--- src/rtl/axi4_lite_slave_regfile_if.sv ---
// AXI4-Lite bus bundle between a master and the register-file slave.
// Handshake rule for every channel: a beat transfers on the rising edge where
// VALID and READY are both 1; the source holds VALID and its payload stable
// until that edge, and READY may rise or fall freely while VALID is low.
interface axi4_lite_slave_regfile_if #(
    parameter int ADDR_W = 32,
    parameter int DATA_W = 32
);
    logic [ADDR_W-1:0] S_AXI_AWADDR;
    logic              S_AXI_AWVALID;
    logic              S_AXI_AWREADY;
    logic [DATA_W-1:0] S_AXI_WDATA;
    logic [3:0]        S_AXI_WSTRB;
    logic              S_AXI_WVALID;
    logic              S_AXI_WREADY;
    logic [1:0]        S_AXI_BRESP;
    logic              S_AXI_BVALID;
    logic              S_AXI_BREADY;
    logic [ADDR_W-1:0] S_AXI_ARADDR;
    logic              S_AXI_ARVALID;
    logic              S_AXI_ARREADY;
    logic [DATA_W-1:0] S_AXI_RDATA;
    logic [1:0]        S_AXI_RRESP;
    logic              S_AXI_RVALID;
    logic              S_AXI_RREADY;

    modport master (
        output S_AXI_AWADDR, S_AXI_AWVALID, S_AXI_WDATA, S_AXI_WSTRB, S_AXI_WVALID,
        output S_AXI_BREADY, S_AXI_ARADDR, S_AXI_ARVALID, S_AXI_RREADY,
        input  S_AXI_AWREADY, S_AXI_WREADY, S_AXI_BRESP, S_AXI_BVALID,
        input  S_AXI_ARREADY, S_AXI_RDATA, S_AXI_RRESP, S_AXI_RVALID
    );

    modport slave (
        input  S_AXI_AWADDR, S_AXI_AWVALID, S_AXI_WDATA, S_AXI_WSTRB, S_AXI_WVALID,
        input  S_AXI_BREADY, S_AXI_ARADDR, S_AXI_ARVALID, S_AXI_RREADY,
        output S_AXI_AWREADY, S_AXI_WREADY, S_AXI_BRESP, S_AXI_BVALID,
        output S_AXI_ARREADY, S_AXI_RDATA, S_AXI_RRESP, S_AXI_RVALID
    );
endinterface

--- src/rtl/axi4_lite_slave_regfile.sv ---
// AXI4-Lite slave register bank. Register 0 reads back status_in and rejects
// writes; registers 1..NUM_REGS-1 are byte-writable control words exposed on
// regs_out with a one-cycle write pulse each. Write and read paths are two
// independent FSMs; their state is visible on the *_state_dbg outputs.
module axi4_lite_slave_regfile #(
    parameter int C_S_AXI_ADDR_WIDTH = 32,
    parameter int C_S_AXI_DATA_WIDTH = 32,
    parameter int NUM_REGS           = 16
) (
    input  logic                   s_axi_aclk,
    input  logic                   s_axi_aresetn,
    axi4_lite_slave_regfile_if.slave s_axi,
    input  logic [31:0]            status_in,
    output logic [NUM_REGS*32-1:0] regs_out,
    output logic [NUM_REGS-1:0]    reg_wr_pulse,
    output logic                   w_state_dbg,
    output logic                   r_state_dbg
);
    localparam int IDX_W  = $clog2(NUM_REGS);
    localparam int ADDR_W = C_S_AXI_ADDR_WIDTH;

    localparam logic [1:0] RESP_OKAY   = 2'b00;
    localparam logic [1:0] RESP_SLVERR = 2'b10;

    typedef enum logic { W_IDLE = 1'b0, W_RESP = 1'b1 } w_state_e;
    typedef enum logic { R_IDLE = 1'b0, R_DATA = 1'b1 } r_state_e;

    // ---------------- write path state ----------------
    w_state_e          w_state_q, w_state_d;
    logic              awready_q, awready_d;
    logic              wready_q,  wready_d;
    logic              aw_done_q, aw_done_d;
    logic              w_done_q,  w_done_d;
    logic [ADDR_W-1:0] awaddr_q,  awaddr_d;
    logic [31:0]       wdata_q,   wdata_d;
    logic [3:0]        wstrb_q,   wstrb_d;
    logic              bvalid_q,  bvalid_d;
    logic [1:0]        bresp_q,   bresp_d;

    // ---------------- read path state ----------------
    r_state_e          r_state_q, r_state_d;
    logic              arready_q, arready_d;
    logic              rvalid_q,  rvalid_d;
    logic [31:0]       rdata_q,   rdata_d;
    logic [1:0]        rresp_q,   rresp_d;

    // ---------------- register bank ----------------
    logic [31:0]         regs_q [NUM_REGS];
    logic [31:0]         regs_d [NUM_REGS];
    logic [NUM_REGS-1:0] wr_pulse_q, wr_pulse_d;

    logic aw_fire, w_fire, ar_fire, commit;
    assign aw_fire = s_axi.S_AXI_AWVALID && awready_q;
    assign w_fire  = s_axi.S_AXI_WVALID  && wready_q;
    assign ar_fire = s_axi.S_AXI_ARVALID && arready_q;

    // The commit uses whichever copy of AW/W is current: the live bus beat if
    // it is being accepted on this edge, otherwise the one latched earlier.
    logic [ADDR_W-1:0] cm_addr;
    logic [31:0]       cm_data;
    logic [3:0]        cm_strb;
    logic [IDX_W-1:0]  cm_idx;
    logic              cm_ok;
    assign cm_addr = aw_fire ? s_axi.S_AXI_AWADDR : awaddr_q;
    assign cm_data = w_fire  ? s_axi.S_AXI_WDATA  : wdata_q;
    assign cm_strb = w_fire  ? s_axi.S_AXI_WSTRB  : wstrb_q;
    assign cm_idx  = cm_addr[IDX_W+1:2];
    assign cm_ok   = !(|cm_addr[ADDR_W-1:IDX_W+2]) && (cm_idx != '0);

    logic [IDX_W-1:0] ar_idx;
    logic             ar_oor;
    assign ar_idx = s_axi.S_AXI_ARADDR[IDX_W+1:2];
    assign ar_oor = |s_axi.S_AXI_ARADDR[ADDR_W-1:IDX_W+2];

    // Byte-offset bits never select anything; fold them away here.
    logic unused_addr_bits;
    assign unused_addr_bits = ^{cm_addr[1:0], s_axi.S_AXI_ARADDR[1:0]};

    // Write FSM next-state: collect AW and W in any order, commit on the second.
    always_comb begin
        w_state_d = w_state_q;
        awready_d = awready_q;
        wready_d  = wready_q;
        aw_done_d = aw_done_q;
        w_done_d  = w_done_q;
        awaddr_d  = awaddr_q;
        wdata_d   = wdata_q;
        wstrb_d   = wstrb_q;
        bvalid_d  = bvalid_q;
        bresp_d   = bresp_q;
        commit    = 1'b0;
        case (w_state_q)
            W_IDLE: begin
                if (aw_fire) begin
                    aw_done_d = 1'b1;
                    awaddr_d  = s_axi.S_AXI_AWADDR;
                end
                if (w_fire) begin
                    w_done_d = 1'b1;
                    wdata_d  = s_axi.S_AXI_WDATA;
                    wstrb_d  = s_axi.S_AXI_WSTRB;
                end
                if (aw_done_d && w_done_d) begin
                    commit    = 1'b1;
                    w_state_d = W_RESP;
                    bvalid_d  = 1'b1;
                    bresp_d   = cm_ok ? RESP_OKAY : RESP_SLVERR;
                    awready_d = 1'b0;
                    wready_d  = 1'b0;
                    aw_done_d = 1'b0;
                    w_done_d  = 1'b0;
                end else begin
                    // Ready rises out of reset and drops once its beat is held.
                    awready_d = !aw_done_d;
                    wready_d  = !w_done_d;
                end
            end
            W_RESP: begin
                if (s_axi.S_AXI_BREADY) begin
                    w_state_d = W_IDLE;
                    bvalid_d  = 1'b0;
                    bresp_d   = RESP_OKAY;
                    awready_d = 1'b1;
                    wready_d  = 1'b1;
                end
            end
            default: w_state_d = W_IDLE;
        endcase
    end

    // Write FSM registers.
    always_ff @(posedge s_axi_aclk or negedge s_axi_aresetn) begin
        if (!s_axi_aresetn) begin
            w_state_q <= W_IDLE;
            awready_q <= 1'b0;
            wready_q  <= 1'b0;
            aw_done_q <= 1'b0;
            w_done_q  <= 1'b0;
            awaddr_q  <= '0;
            wdata_q   <= '0;
            wstrb_q   <= '0;
            bvalid_q  <= 1'b0;
            bresp_q   <= RESP_OKAY;
        end else begin
            w_state_q <= w_state_d;
            awready_q <= awready_d;
            wready_q  <= wready_d;
            aw_done_q <= aw_done_d;
            w_done_q  <= w_done_d;
            awaddr_q  <= awaddr_d;
            wdata_q   <= wdata_d;
            wstrb_q   <= wstrb_d;
            bvalid_q  <= bvalid_d;
            bresp_q   <= bresp_d;
        end
    end

    // Register bank update: byte-masked write and pulse on an accepted commit.
    always_comb begin
        regs_d     = regs_q;
        wr_pulse_d = '0;
        if (commit && cm_ok) begin
            for (int b = 0; b < 4; b++) begin
                if (cm_strb[b]) begin
                    regs_d[cm_idx][8*b +: 8] = cm_data[8*b +: 8];
                end
            end
            wr_pulse_d[cm_idx] = 1'b1;
        end
    end

    // Register bank storage.
    always_ff @(posedge s_axi_aclk or negedge s_axi_aresetn) begin
        if (!s_axi_aresetn) begin
            for (int k = 0; k < NUM_REGS; k++) begin
                regs_q[k] <= '0;
            end
            wr_pulse_q <= '0;
        end else begin
            regs_q     <= regs_d;
            wr_pulse_q <= wr_pulse_d;
        end
    end

    // Read FSM next-state: capture data at the AR handshake, hold until RREADY.
    // regs_q is the pre-commit value, so a same-edge write is not visible.
    always_comb begin
        r_state_d = r_state_q;
        arready_d = arready_q;
        rvalid_d  = rvalid_q;
        rdata_d   = rdata_q;
        rresp_d   = rresp_q;
        case (r_state_q)
            R_IDLE: begin
                arready_d = 1'b1;
                if (ar_fire) begin
                    r_state_d = R_DATA;
                    rvalid_d  = 1'b1;
                    arready_d = 1'b0;
                    if (ar_oor) begin
                        rdata_d = '0;
                        rresp_d = RESP_SLVERR;
                    end else begin
                        rdata_d = (ar_idx == '0) ? status_in : regs_q[ar_idx];
                        rresp_d = RESP_OKAY;
                    end
                end
            end
            R_DATA: begin
                if (s_axi.S_AXI_RREADY) begin
                    r_state_d = R_IDLE;
                    rvalid_d  = 1'b0;
                    arready_d = 1'b1;
                end
            end
            default: r_state_d = R_IDLE;
        endcase
    end

    // Read FSM registers.
    always_ff @(posedge s_axi_aclk or negedge s_axi_aresetn) begin
        if (!s_axi_aresetn) begin
            r_state_q <= R_IDLE;
            arready_q <= 1'b0;
            rvalid_q  <= 1'b0;
            rdata_q   <= '0;
            rresp_q   <= RESP_OKAY;
        end else begin
            r_state_q <= r_state_d;
            arready_q <= arready_d;
            rvalid_q  <= rvalid_d;
            rdata_q   <= rdata_d;
            rresp_q   <= rresp_d;
        end
    end

    // Flat register view; slice 0 is the status word and is not stored here.
    for (genvar k = 0; k < NUM_REGS; k++) begin : g_regs_out
        if (k == 0) begin : g_zero
            assign regs_out[31:0] = '0;
        end else begin : g_reg
            assign regs_out[32*k +: 32] = regs_q[k];
        end
    end

    assign s_axi.S_AXI_AWREADY = awready_q;
    assign s_axi.S_AXI_WREADY  = wready_q;
    assign s_axi.S_AXI_BVALID  = bvalid_q;
    assign s_axi.S_AXI_BRESP   = bresp_q;
    assign s_axi.S_AXI_ARREADY = arready_q;
    assign s_axi.S_AXI_RVALID  = rvalid_q;
    assign s_axi.S_AXI_RDATA   = rdata_q;
    assign s_axi.S_AXI_RRESP   = rresp_q;
    assign reg_wr_pulse        = wr_pulse_q;
    assign w_state_dbg         = w_state_q;
    assign r_state_dbg         = r_state_q;
endmodule

--- src/flat_wrapper.sv ---
// flat-port wrapper written by rule: the top's interface ports become plain ports
module axi4_lite_slave_regfile_flat 
#(
    parameter int C_S_AXI_ADDR_WIDTH = 32,
    parameter int C_S_AXI_DATA_WIDTH = 32,
    parameter int NUM_REGS           = 16
)
  (s_axi_aclk, s_axi_aresetn, status_in, regs_out, reg_wr_pulse, w_state_dbg, r_state_dbg, s_axi_S_AXI_AWADDR, s_axi_S_AXI_AWVALID, s_axi_S_AXI_WDATA, s_axi_S_AXI_WSTRB, s_axi_S_AXI_WVALID, s_axi_S_AXI_BREADY, s_axi_S_AXI_ARADDR, s_axi_S_AXI_ARVALID, s_axi_S_AXI_RREADY, s_axi_S_AXI_AWREADY, s_axi_S_AXI_WREADY, s_axi_S_AXI_BRESP, s_axi_S_AXI_BVALID, s_axi_S_AXI_ARREADY, s_axi_S_AXI_RDATA, s_axi_S_AXI_RRESP, s_axi_S_AXI_RVALID);
  axi4_lite_slave_regfile_if #(.ADDR_W(32), .DATA_W(32)) s_axi_i ();
  input  logic s_axi_aclk;
  input  logic s_axi_aresetn;
  input  logic [31:0] status_in;
  output logic [NUM_REGS*32-1:0] regs_out;
  output logic [NUM_REGS-1:0] reg_wr_pulse;
  output logic w_state_dbg;
  output logic r_state_dbg;
  input wire logic [$bits(s_axi_i.S_AXI_AWADDR)-1:0] s_axi_S_AXI_AWADDR;
  input wire logic [$bits(s_axi_i.S_AXI_AWVALID)-1:0] s_axi_S_AXI_AWVALID;
  input wire logic [$bits(s_axi_i.S_AXI_WDATA)-1:0] s_axi_S_AXI_WDATA;
  input wire logic [$bits(s_axi_i.S_AXI_WSTRB)-1:0] s_axi_S_AXI_WSTRB;
  input wire logic [$bits(s_axi_i.S_AXI_WVALID)-1:0] s_axi_S_AXI_WVALID;
  input wire logic [$bits(s_axi_i.S_AXI_BREADY)-1:0] s_axi_S_AXI_BREADY;
  input wire logic [$bits(s_axi_i.S_AXI_ARADDR)-1:0] s_axi_S_AXI_ARADDR;
  input wire logic [$bits(s_axi_i.S_AXI_ARVALID)-1:0] s_axi_S_AXI_ARVALID;
  input wire logic [$bits(s_axi_i.S_AXI_RREADY)-1:0] s_axi_S_AXI_RREADY;
  output wire logic [$bits(s_axi_i.S_AXI_AWREADY)-1:0] s_axi_S_AXI_AWREADY;
  output wire logic [$bits(s_axi_i.S_AXI_WREADY)-1:0] s_axi_S_AXI_WREADY;
  output wire logic [$bits(s_axi_i.S_AXI_BRESP)-1:0] s_axi_S_AXI_BRESP;
  output wire logic [$bits(s_axi_i.S_AXI_BVALID)-1:0] s_axi_S_AXI_BVALID;
  output wire logic [$bits(s_axi_i.S_AXI_ARREADY)-1:0] s_axi_S_AXI_ARREADY;
  output wire logic [$bits(s_axi_i.S_AXI_RDATA)-1:0] s_axi_S_AXI_RDATA;
  output wire logic [$bits(s_axi_i.S_AXI_RRESP)-1:0] s_axi_S_AXI_RRESP;
  output wire logic [$bits(s_axi_i.S_AXI_RVALID)-1:0] s_axi_S_AXI_RVALID;
  assign s_axi_i.S_AXI_AWADDR = s_axi_S_AXI_AWADDR;
  assign s_axi_i.S_AXI_AWVALID = s_axi_S_AXI_AWVALID;
  assign s_axi_i.S_AXI_WDATA = s_axi_S_AXI_WDATA;
  assign s_axi_i.S_AXI_WSTRB = s_axi_S_AXI_WSTRB;
  assign s_axi_i.S_AXI_WVALID = s_axi_S_AXI_WVALID;
  assign s_axi_i.S_AXI_BREADY = s_axi_S_AXI_BREADY;
  assign s_axi_i.S_AXI_ARADDR = s_axi_S_AXI_ARADDR;
  assign s_axi_i.S_AXI_ARVALID = s_axi_S_AXI_ARVALID;
  assign s_axi_i.S_AXI_RREADY = s_axi_S_AXI_RREADY;
  assign s_axi_S_AXI_AWREADY = s_axi_i.S_AXI_AWREADY;
  assign s_axi_S_AXI_WREADY = s_axi_i.S_AXI_WREADY;
  assign s_axi_S_AXI_BRESP = s_axi_i.S_AXI_BRESP;
  assign s_axi_S_AXI_BVALID = s_axi_i.S_AXI_BVALID;
  assign s_axi_S_AXI_ARREADY = s_axi_i.S_AXI_ARREADY;
  assign s_axi_S_AXI_RDATA = s_axi_i.S_AXI_RDATA;
  assign s_axi_S_AXI_RRESP = s_axi_i.S_AXI_RRESP;
  assign s_axi_S_AXI_RVALID = s_axi_i.S_AXI_RVALID;
  axi4_lite_slave_regfile #(.C_S_AXI_ADDR_WIDTH(C_S_AXI_ADDR_WIDTH), .C_S_AXI_DATA_WIDTH(C_S_AXI_DATA_WIDTH), .NUM_REGS(NUM_REGS)) u_core (.s_axi_aclk(s_axi_aclk), .s_axi_aresetn(s_axi_aresetn), .s_axi(s_axi_i), .status_in(status_in), .regs_out(regs_out), .reg_wr_pulse(reg_wr_pulse), .w_state_dbg(w_state_dbg), .r_state_dbg(r_state_dbg));
endmodule
--- config.mk ---
export PLATFORM = asap7
export DESIGN_NAME = axi4_lite_slave_regfile_flat
export DESIGN_NICKNAME = d
export VERILOG_FILES = /design/src/rtl/axi4_lite_slave_regfile_if.sv /design/src/rtl/axi4_lite_slave_regfile.sv /design/src/flat_wrapper.sv
export SDC_FILE = /design/constraint.sdc
export NUM_CORES = 1
export LEC_CHECK = 0
export ABC_AREA = 1
export BUFFER_PORTS_ARGS = -buffer_cell BUFx2_ASAP7_75t_R
export CAP_MARGIN = 10
export CORE_MARGIN = 1
export CORE_UTILIZATION = 40
export CORNER = BC
export CTS_BUF_LIST = BUFx2_ASAP7_75t_R
export DETAILED_ROUTE_END_ITERATION = 10
export SYNTH_ARGS = -nofsm -noshare
export SYNTH_HDL_FRONTEND = slang
export SYNTH_SLANG_ARGS = --single-unit
--- constraint.sdc ---
# times in ps, capacitances in fF
create_clock -name s_axi_aclk -period 350 [get_ports s_axi_aclk]
set_input_delay 0 -clock s_axi_aclk [delete_from_list [all_inputs] [get_ports s_axi_aclk]]
set_output_delay 0 -clock s_axi_aclk [all_outputs]
set_load 0.5 [all_outputs]
==> results of run 1 <==
cell type report:
cell class | count | area (um^2)
tap | 351 | 10.2
sequential | 604 | 229
fill | 7744 | 707
multi-input combinational | 2539 | 286
inverter | 646 | 28.6
tie | 639 | 27.9
clock buffer | 177 | 12.9
timing repair buffer | 1698 | 131
clock inverter | 26 | 1.53
cell families (layout without fill, tap and decap cells):
logic type / count (synthesis) / in the layout
buffers and inverters: 1050 / 2547
AND/OR/NAND/NOR: 1440 / 1440
other: 2 / 639
flip-flops: 604 / 604
AO/OA/AOI/OAI: 1099 / 1099
routing by layer:
| layer | vias to the layer above | wire length (um) | global-route usage [%] |
|---|---|---|---|
| M1 | 16833 | - | - |
| M2 | 27803 | 6750 | 33.3 |
| M3 | 3955 | 10500 | 32.1 |
| M4 | 622 | 2860 | 5.39 |
| M5 | 8 | 638 | 3.08 |
| M6 | 2 | 2 | 0.00381 |
| M7 | - | 0 | 0 |
state kept, by name (all words and copies together) (netlist names), 4 cells and up:
name	cells
u_core.awaddr_q	30
u_core.reg_wr_pulse	15
u_core.regs_out	480
u_core.s_axi.S_AXI_RDATA	32
u_core.wdata_q	32
u_core.wstrb_q	4
where the power goes:
part | switching (mW) | leakage [nW] | internal (mW)
Sequential | 0.129 | 61.2 | 1.76
Combinational | 2.52 | 312 | 1.01
Clock | 1.06 | 8.56 | 0.678
cell usage after synthesis, drive strengths merged, types with 23 or more instances:
| library cell | count | area share (%) |
|---|---|---|
| DFFASRHQN | 604 | 40 |
| NOR3 | 23 | 0.87 |
| NOR2 | 167 | 2.5 |
| BUF | 404 | 6.1 |
| AO21 | 311 | 4.7 |
| NAND3 | 383 | 11 |
| AO221 | 44 | 1.1 |
| AND4 | 37 | 0.65 |
| OAI21 | 556 | 11 |
| OA21 | 80 | 1.4 |
| AOI211 | 31 | 0.94 |
| INV | 646 | 4.9 |
| NAND2 | 777 | 13 |
| AOI21 | 51 | 1.0 |
worst max-delay path, stage by stage, from the launching register on:
cell	delay (ps)
DFFASRHQNx1	61
BUFx3	27
OAI21x1	12
NAND2x1	17
NOR2x2	10
BUFx2	20
NAND2x1	16
NAND3x2	17
BUFx3	30
NOR3x2	40
BUFx6f	31
NAND3x1	19
NAND2x2	7
metrics by stage:
step / hold WS (ps) / TNS [ps] / power [mW]
finish: 11.0 / 0 / 7.15
global route: 0.686 / 0 / 7.36
CTS: 0.00513 / 0 / 7.10
detailed placement: 5.65 / -2.21 / 4.97
global placement: 5.86 / 0 / 4.97
floorplan: -16.9 / 0 / 4.49
path summary, 6_finish.rpt:
kind / start / endpoint
setup / recovery: u_core.s_axi.S_AXI_AWREADY / u_core.regs_out[311]
hold / removal: s_axi_S_AXI_ARADDR[2] / u_core.s_axi.S_AXI_RDATA[18]
setup reg to reg: u_core.s_axi.S_AXI_AWREADY / u_core.regs_out[311]
hold reg to reg: u_core.s_axi.S_AXI_RRESP[1] / u_core.s_axi.S_AXI_RRESP[1]
max in group asynchronous: s_axi_aresetn / u_core.regs_out[387]
min in group asynchronous: s_axi_aresetn / u_core.regs_out[410]
repair_timing:
| item | 4_1_cts | 5_1_grt |
|---|---|---|
| gates cloned | 0 | 0 |
| setup endpoints to repair | 66 | 99 |
| hold endpoints to repair | 1195 | 14 |
| resized for setup | 1 | 4 |
| pin swaps | 4 | 7 |
| setup buffers | 5 | 23 |
| hold buffers | 790 | 7 |
==> flow_summary.toml, run 1 <==
[grt]
overflow = 0
grt_pass1_vias = 42925
grt_max_degree = 85
track_usage_pct = 15.1
grt_pass1_wl_mm = 29.1

[clocking]
numCtsBuffers = 111
root_buffer = "BUFx2"
cts_tree = "built"
clock-sinks = 604
insertion_delay_ps = 100
clockBufferDepth = 3
clkSlewWorstSetupHoldPaths_ps = 19
htree_levels = 3

[detailed_routing]
ant_nets = 0
drt_iter0_drc = 1018
routed_wl_mm = 20.7
drc = 0
routed_via_density = 7.37
via_count = 49223
dr.pass1.iters = 6
wire_per_inst_um = 3.11

[pwr]
ir_drop_v = 0.00650
leakage_nw = 382
power_density_nw_per_um2 = 9830

[outcome]
status = "complete, no violations"

[yosys]
synthSimpleGateAreaFrac_pct = 28.3
synth_cells = 4195
synth.avg_cell_area_um2 = 0.138
synth-compound-area-share_pct = 21.0
synth_comb_area_leader = "simple AND/OR/NAND/NOR gates"
synth_area_um2 = 578
ys_async_sr_fraction_pct = 100
yosys.area_share.adder_pct = 0
yosys_warnings = 1
synth_xor_area_share_pct = 0
synth_cell_types = 35
yosys_register_bits = 604
synth_ff_type = "DFFASRHQNx1"
synth_seq_area_share_pct = 39.6

[critical_path]
timing.reg2reg.setup_slack_ps = 7
endpoint_kind = "flip-flop"
worstSetupPathType = "flip-flop to flip-flop"
startpoint_type = "flip-flop"
cp_max_fo = 13
rr_worst_depth = 12
crit_required_ps = 441
critPathArrivalTime_ps = 434

[cells_and_area]
finalInstanceArea_um2 = 728
fin_util_pct = 50.7
final_cell_mix = "1642 x BUFx2, 680 x NAND2x1, 630 x INVx1, 604 x DFFASRHQNx1, 604 x TIEHIx1"
final_cell_count_no_fill = 6680
drive_gt1_share_pct = 33.9
final_common_cell = "BUFx2"
nets = 6378
antennaDiodeCount = 0
syn_to_final_growth_pct = 25.9

[timing]
fmax_mhz = 2920
period_minus_slack_ps = 343
clock_skew_ps = 8.32
rsz0062_at_grt = "no"
maxSlewViolCount = 0
min_period_over_period_pct = 98.0
timing.final.hold_violations = 0
setup_violations = 0
fin_ws_ps = 6.99
slew_headroom_pct = 27.5
worst_pin_slew_ps = 232

[floorplanning]
die-width_um = 40.0
fp-row-count = 140
initial_core_util_pct = 40.3
io_pins = 710
die_h_um = 40.0
coreArea_um2 = 1430
fp.dieArea_um2 = 1600

[place]
dp.cells = 5652
io_buffers = 670
dpl-instance-area_um2 = 652
post-place-ws_ps = -0.951
gp_congestion = 0.582
hpwl_mm = 14.4

[hold_path]
hp-class = "input port to flip-flop"
hold_path_depth = 6

[flow_run]
cap_violations = 0
(Power assumes the default switching activity.)
==> run 2: changes to the inputs <==
--- a/config.mk
+++ b/config.mk
@@ -13,6 +13,7 @@
 export CORNER = BC
 export CTS_BUF_LIST = BUFx2_ASAP7_75t_R
 export DETAILED_ROUTE_END_ITERATION = 10
+export PLACE_DENSITY_LB_ADDON = 0.1
 export SYNTH_ARGS = -nofsm -noshare
 export SYNTH_HDL_FRONTEND = slang
 export SYNTH_SLANG_ARGS = --single-unit
==> run 2 against run 1 <==
Compared with the run above:
- register-to-register slack worse by 3 ps
- core utilization about the same
- sequential cell count unchanged
- cell area about the same
- die area unchanged
- power down 0.24%
- via count down 1.5%
- clock skew up 0.88 ps
- clock power about the same
- setup slack worse by 3.0 ps
- routed wire length down 0.81%
- sequential share of layout area about the same
- critical path type unchanged
- critical endpoint is now u_core.regs_out[284]
==> flow_summary.toml, run 2 (synthesis results as in run 1) <==
[outcome]
status = "complete, no violations"

[clocking]
cts_tree = "built"
clkSlewWorstSetupHoldPaths_ps = 20
clockBufferDepth = 3
insertion_delay_ps = 100
clock-sinks = 604
numCtsBuffers = 112
htree_levels = 3
root_buffer = "BUFx2"

[timing]
fmax_mhz = 2890
period_minus_slack_ps = 346
clock_skew_ps = 9.20
worst_pin_slew_ps = 299
min_period_over_period_pct = 98.8
slew_headroom_pct = 6.48
setup_violations = 0
fin_hold_ws_ps = 12.0
fin_setup_tns_ps = 0
timing.final.hold_violations = 0
maxSlewViolCount = 0

[detailed_routing]
wire_per_inst_um = 3.09
drt_iter0_drc = 931
routed_via_density = 7.27
drc = 0
wl_m2_mm = 7.05
via_count = 48491
wl_m4_mm = 2.57
routed_wl_mm = 20.6
ant_nets = 0
m3_length_mm = 10.4
dr.pass1.iters = 4

[pwr]
power_density_nw_per_um2 = 9810
fin_total_pwr_mw = 7.13
clkPwrFrac_pct = 24.0
p_comb_share_pct = 49.6
p_seq_share_pct = 26.4
internal-power_mw = 3.44
ir_drop_v = 0.00674
leakage_nw = 383
p_switching_mw = 3.69
p_sw_share_pct = 51.7

[cells_and_area]
drive_gt1_share_pct = 33.7
final_cell_count_no_fill = 6666
fin_util_pct = 50.7
antennaDiodeCount = 0
syn_to_final_growth_pct = 25.9
fillerInstances = 8027
final_common_cell = "BUFx2"
final_cell_mix = "1626 x BUFx2, 679 x NAND2x1, 630 x INVx1, 604 x DFFASRHQNx1, 604 x TIEHIx1"
nets = 6371
largest_reg_flops = 480

[critical_path]
critPathArrivalTime_ps = 437
crit_required_ps = 441
critPathTopFamily = "simple AND/OR/NAND/NOR gates"
critPathBufInv = 5
cpMostUsedCell = "BUFx2"
path_cells = "BUFx6f -> NOR2x2 -> OAI21x1 -> BUFx2 -> NAND2x1 -> NOR3x1 -> NAND2x2 -> BUFx10 -> NOR3x2 -> BUFx12f -> AOI21x1 -> NOR2x1 -> BUFx2"
cp_max_fo = 21
crit_slowest_cell = "DFFASRHQNx1"
endpoint_kind = "flip-flop"
worstSetupPathType = "flip-flop to flip-flop"
startpoint_type = "flip-flop"
slowest_delay_ps = 62

[flow_run]
cap_violations = 0

[floorplanning]
die-width_um = 40.0
die_h_um = 40.0
fp.dieArea_um2 = 1600
fp-row-count = 140
initial_core_util_pct = 40.3
io_pins = 710
coreArea_um2 = 1430

[place]
gp_congestion = 0.579
dp.cells = 5646
hpwl_mm = 14.4
io_buffers = 670

[grt]
grt_pass1_wl_mm = 28.8
grt_pass1_vias = 42643
overflow = 0
grt_max_degree = 109
track_usage_pct = 15.0

[hold_path]
hp-class = "input port to flip-flop"
-- run 2: cell types whose count changed in the layout (fill, tap and decap cells not counted), moves of 2 or more --
cell	delta
BUFx2	-16
BUFx3	-13
BUFx6f	+6
INVx2	+4
NOR2x1	-3
NOR2x2	+3
BUFx10	+2
BUFx4f	-2
-- run 2: metrics by stage --
stage	area (um^2)	worst slack, ps
floorplan	606	79.9
global placement	652	-1.47
detailed placement	652	-4.55
CTS	724	2.19
global route	727	-0.948
finish	727	4.04
-- run 2: timing repair --
action                     in CTS  in global routing
pin swaps                       3                 13
hold endpoints to repair     1009                 16
hold buffers                  789                  5
setup buffers                   6                 23
setup endpoints to repair      71                254
-- run 2: area by class of cell --
cell class	count	area [um^2]	area share, %
clock inverter	32	1.92	0.265
tap	351	10.2	1.41
timing repair buffer	1690	132	18.1
tie	639	27.9	3.84
inverter	646	28.6	3.94
multi-input combinational	2539	286	39.3
sequential	604	229	31.5
clock buffer	165	12.0	1.65
-- run 2: per-layer routing --
layer / vias up / global-route usage, % / part of all wire (%)
M2: 27699 / 33.4 / 34
M3: 3425 / 31.9 / 51
M1: 16814 / - / -
M6: 0 / 0 / 0
M4: 553 / 5.36 / 12
M5: 0 / 2.62 / 2.5
M7: - / 0 / 0
-- run 2: final timing paths --
path	from	to	slack, ps	cells past startpoint
worst max-delay path	u_core.s_axi.S_AXI_AWREADY	u_core.regs_out[284]	4	13
worst min-delay path	s_axi_S_AXI_WDATA[20]	u_core.regs_out[244]	12	6
worst max register to register	u_core.s_axi.S_AXI_AWREADY	u_core.regs_out[284]	4	13
worst min register to register	u_core.s_axi.S_AXI_RRESP[1]	u_core.s_axi.S_AXI_RRESP[1]	41	1
max in group asynchronous	s_axi_aresetn	u_core.reg_wr_pulse[2]	201	8
min in group asynchronous	s_axi_aresetn	u_core.reg_wr_pulse[11]	15	7
-- run 2: tightest hold or removal path, cell delays in order --
cell     delay [ps]
BUFx2            10
BUFx2            14
BUFx2            15
AO21x1           48
NAND3x1          12
NAND2x2           7
-- run 2: power groups by stage --
| stage | Sequential, mW | Combinational, mW | Clock (mW) |
|---|---|---|---|
| 4_1_cts | 1.88 | 3.49 | 1.72 |
| 3_3_place_gp | 1.93 | 3.05 | 0 |
| 6_report | 1.88 | 3.54 | 1.71 |
| 5_1_grt | 1.89 | 3.65 | 1.82 |
| 2_1_floorplan | 1.91 | 2.58 | 0 |
| 3_5_place_dp | 1.93 | 3.05 | 0 |
==> run 3: changes to the inputs <==
--- a/config.mk
+++ b/config.mk
@@ -8,11 +8,14 @@
 export ABC_AREA = 1
 export BUFFER_PORTS_ARGS = -buffer_cell BUFx2_ASAP7_75t_R
 export CAP_MARGIN = 10
+export CELL_PAD_IN_SITES_DETAIL_PLACEMENT = 1
+export CELL_PAD_IN_SITES_GLOBAL_PLACEMENT = 2
 export CORE_MARGIN = 1
-export CORE_UTILIZATION = 40
+export CORE_UTILIZATION = 39
 export CORNER = BC
 export CTS_BUF_LIST = BUFx2_ASAP7_75t_R
 export DETAILED_ROUTE_END_ITERATION = 10
+export MAX_ROUTING_LAYER = M5
 export PLACE_DENSITY_LB_ADDON = 0.1
 export SYNTH_ARGS = -nofsm -noshare
 export SYNTH_HDL_FRONTEND = slang
==> run 3 against run 2 <==
Compared with the run above:
- the run now ends with slew limit unresolved
- via count increased by 1.7%
- first-iteration DRC count is 17% lower
- non-clock buffer count decreased by 16
- combinational power barely moved
- power is 0.92% higher
- cell area fell by 0.21%
- clock-buffer cell count rose by 15
- global-route usage rose by 5.1 points
- sequential cell count unchanged
- maximum frequency up 0.45%
- die area is 2.4% higher
- critical endpoint is now u_core.regs_out[504]
==> flow_summary.toml, run 3 (synthesis results as in run 1) <==
[cells_and_area]
finalInstanceArea_um2 = 726
syn_to_final_growth_pct = 25.6
antennaDiodeCount = 0
multiInputGateArea_um2 = 286
nets = 6354
largest_reg_flops = 480
fillerInstances = 10658
area.sequential_um2 = 229
final_cell_mix = "1614 x BUFx2, 681 x NAND2x1, 630 x INVx1, 604 x DFFASRHQNx1, 604 x TIEHIx1"
drive_gt1_share_pct = 33.5
final_common_cell = "BUFx2"

[critical_path]
endpoint_kind = "flip-flop"
worstSetupPathType = "flip-flop to flip-flop"
critPathArrivalTime_ps = 425
cp-startpoint = "u_core.s_axi.S_AXI_AWREADY"
slowest_delay_ps = 48
crit_required_ps = 431
crit_slowest_cell = "DFFASRHQNx1"
cp_max_fo = 9
path_cells = "BUFx6f -> INVx8 -> NAND3x1 -> BUFx2 -> NAND2x1 -> NOR2x2 -> NAND2x1 -> NAND2x1 -> NOR2x1 -> NAND3x1 -> BUFx3 -> NOR3x1 -> NOR2x1 -> BUFx2"
startpoint_type = "flip-flop"
r2r_start = "u_core.s_axi.S_AXI_AWREADY"
cpMostUsedCell = "NAND2x1"

[clocking]
clkSlewWorstSetupHoldPaths_ps = 21
root_buffer = "BUFx2"
numCtsBuffers = 111
clock-sinks = 604
clockBufferDepth = 3
htree_levels = 3
insertion_delay_ps = 99
cts_tree = "built"

[detailed_routing]
drt_iter0_drc = 776
drc = 0
via_count = 49338
wire_per_inst_um = 3.27
routed_wl_mm = 21.8
ant_nets = 0
dr.pass1.iters = 4
routed_via_density = 7.41

[timing]
worst_pin_slew_ps = 328
timing.final.hold_violations = 0
maxSlewViolCount = 21
rsz0062_at_grt = "yes"
period_minus_slack_ps = 344
setup_violations = 0
fin_hold_ws_ps = 10.9
min_period_over_period_pct = 98.4
slew_headroom_pct = -2.35
clock_skew_ps = 8.67
fmax_mhz = 2900

[floorplanning]
fp.dieArea_um2 = 1640
initial_core_util_pct = 39.2
die_h_um = 40.5
die-width_um = 40.5
io_pins = 710
fp-row-count = 142
coreArea_um2 = 1470

[grt]
grt_pass1_vias = 44099
grt_pass1_wl_mm = 30.3
overflow = 0
grt_max_degree = 105
track_usage_pct = 20.2

[hold_path]
hp-start = "s_axi_S_AXI_WDATA[12]"
hp-class = "input port to flip-flop"

[place]
hpwl_mm = 15.1
gp_congestion = 0.652
io_buffers = 670
dpl-instance-area_um2 = 653

[pwr]
ir_drop_v = 0.00594
leakage_nw = 381
power_density_nw_per_um2 = 9920

[flow_run]
cap_violations = 0

[outcome]
status = "finished, violations left"
violations = "slew limit"
## run 3: routing by layer
layer	vias up	share of wire, %	wire length, um	global-route usage, %
M7	-	0	0	-
M6	0	0	0	-
M5	0	2.9	639	3.15
M4	599	10	2180	4.27
M3	3280	51	11200	33.4
M2	28679	36	7800	34.4
M1	16780	-	-	-
## run 3: cell type report
| type | instances | area share [%] |
|---|---|---|
| clock buffer | 180 | 1.81 |
| clock inverter | 19 | 0.153 |
| inverter | 646 | 3.94 |
| multi-input combinational | 2539 | 39.3 |
| sequential | 604 | 31.5 |
| tap | 356 | 1.43 |
| tie | 639 | 3.85 |
| timing repair buffer | 1674 | 17.9 |
## run 3: power breakdown
group	switching (mW)	internal (mW)
Clock	1.05	0.681
Combinational	2.54	1.04
Sequential	0.132	1.76
Total	3.72	3.48
## run 3: timing repair
action                                   CTS  global route
cloned                                     0             0
hold buffers                             764             2
endpoints found under the setup margin    90           268
setup buffers                              5            20
pin swaps                                  8             4
hold endpoints to repair                1191             2
gates resized for setup                    0             2
## run 3: path summary, 6_finish.rpt
kind	slack [ps]	cells past startpoint	endpoint
max in group asynchronous	223	8	u_core.regs_out[321]
min reg2reg	39	1	u_core.s_axi.S_AXI_RRESP[1]
min	11	8	u_core.regs_out[492]
max reg2reg	6	14	u_core.regs_out[504]
max	6	14	u_core.regs_out[504]
min in group asynchronous	17	8	u_core.regs_out[92]
## run 3: critical path, delay by kind of cell, from the launching register on
family	cells	cell delay, ps
buffers and inverters	5	90
and+or+nand+nor	9	175
DFF	1	48
## run 3: metrics by stage
step | total power, mW | cells | utilization [%] | TNS, ps | worst slack (ps)
detailed placement | 5.01 | 5667 | 44.3 | -107 | -6.61
global placement | 5.00 | 5667 | 44.3 | -24.7 | -3.19
floorplan | 4.49 | 4832 | - | 0 | 79.9
finish | 7.20 | 6657 | 49.3 | 0 | 5.58
CTS | 7.13 | 6635 | 49.1 | 0 | 0.830
global route | 7.42 | 6657 | 49.3 | -1.74 | -1.74
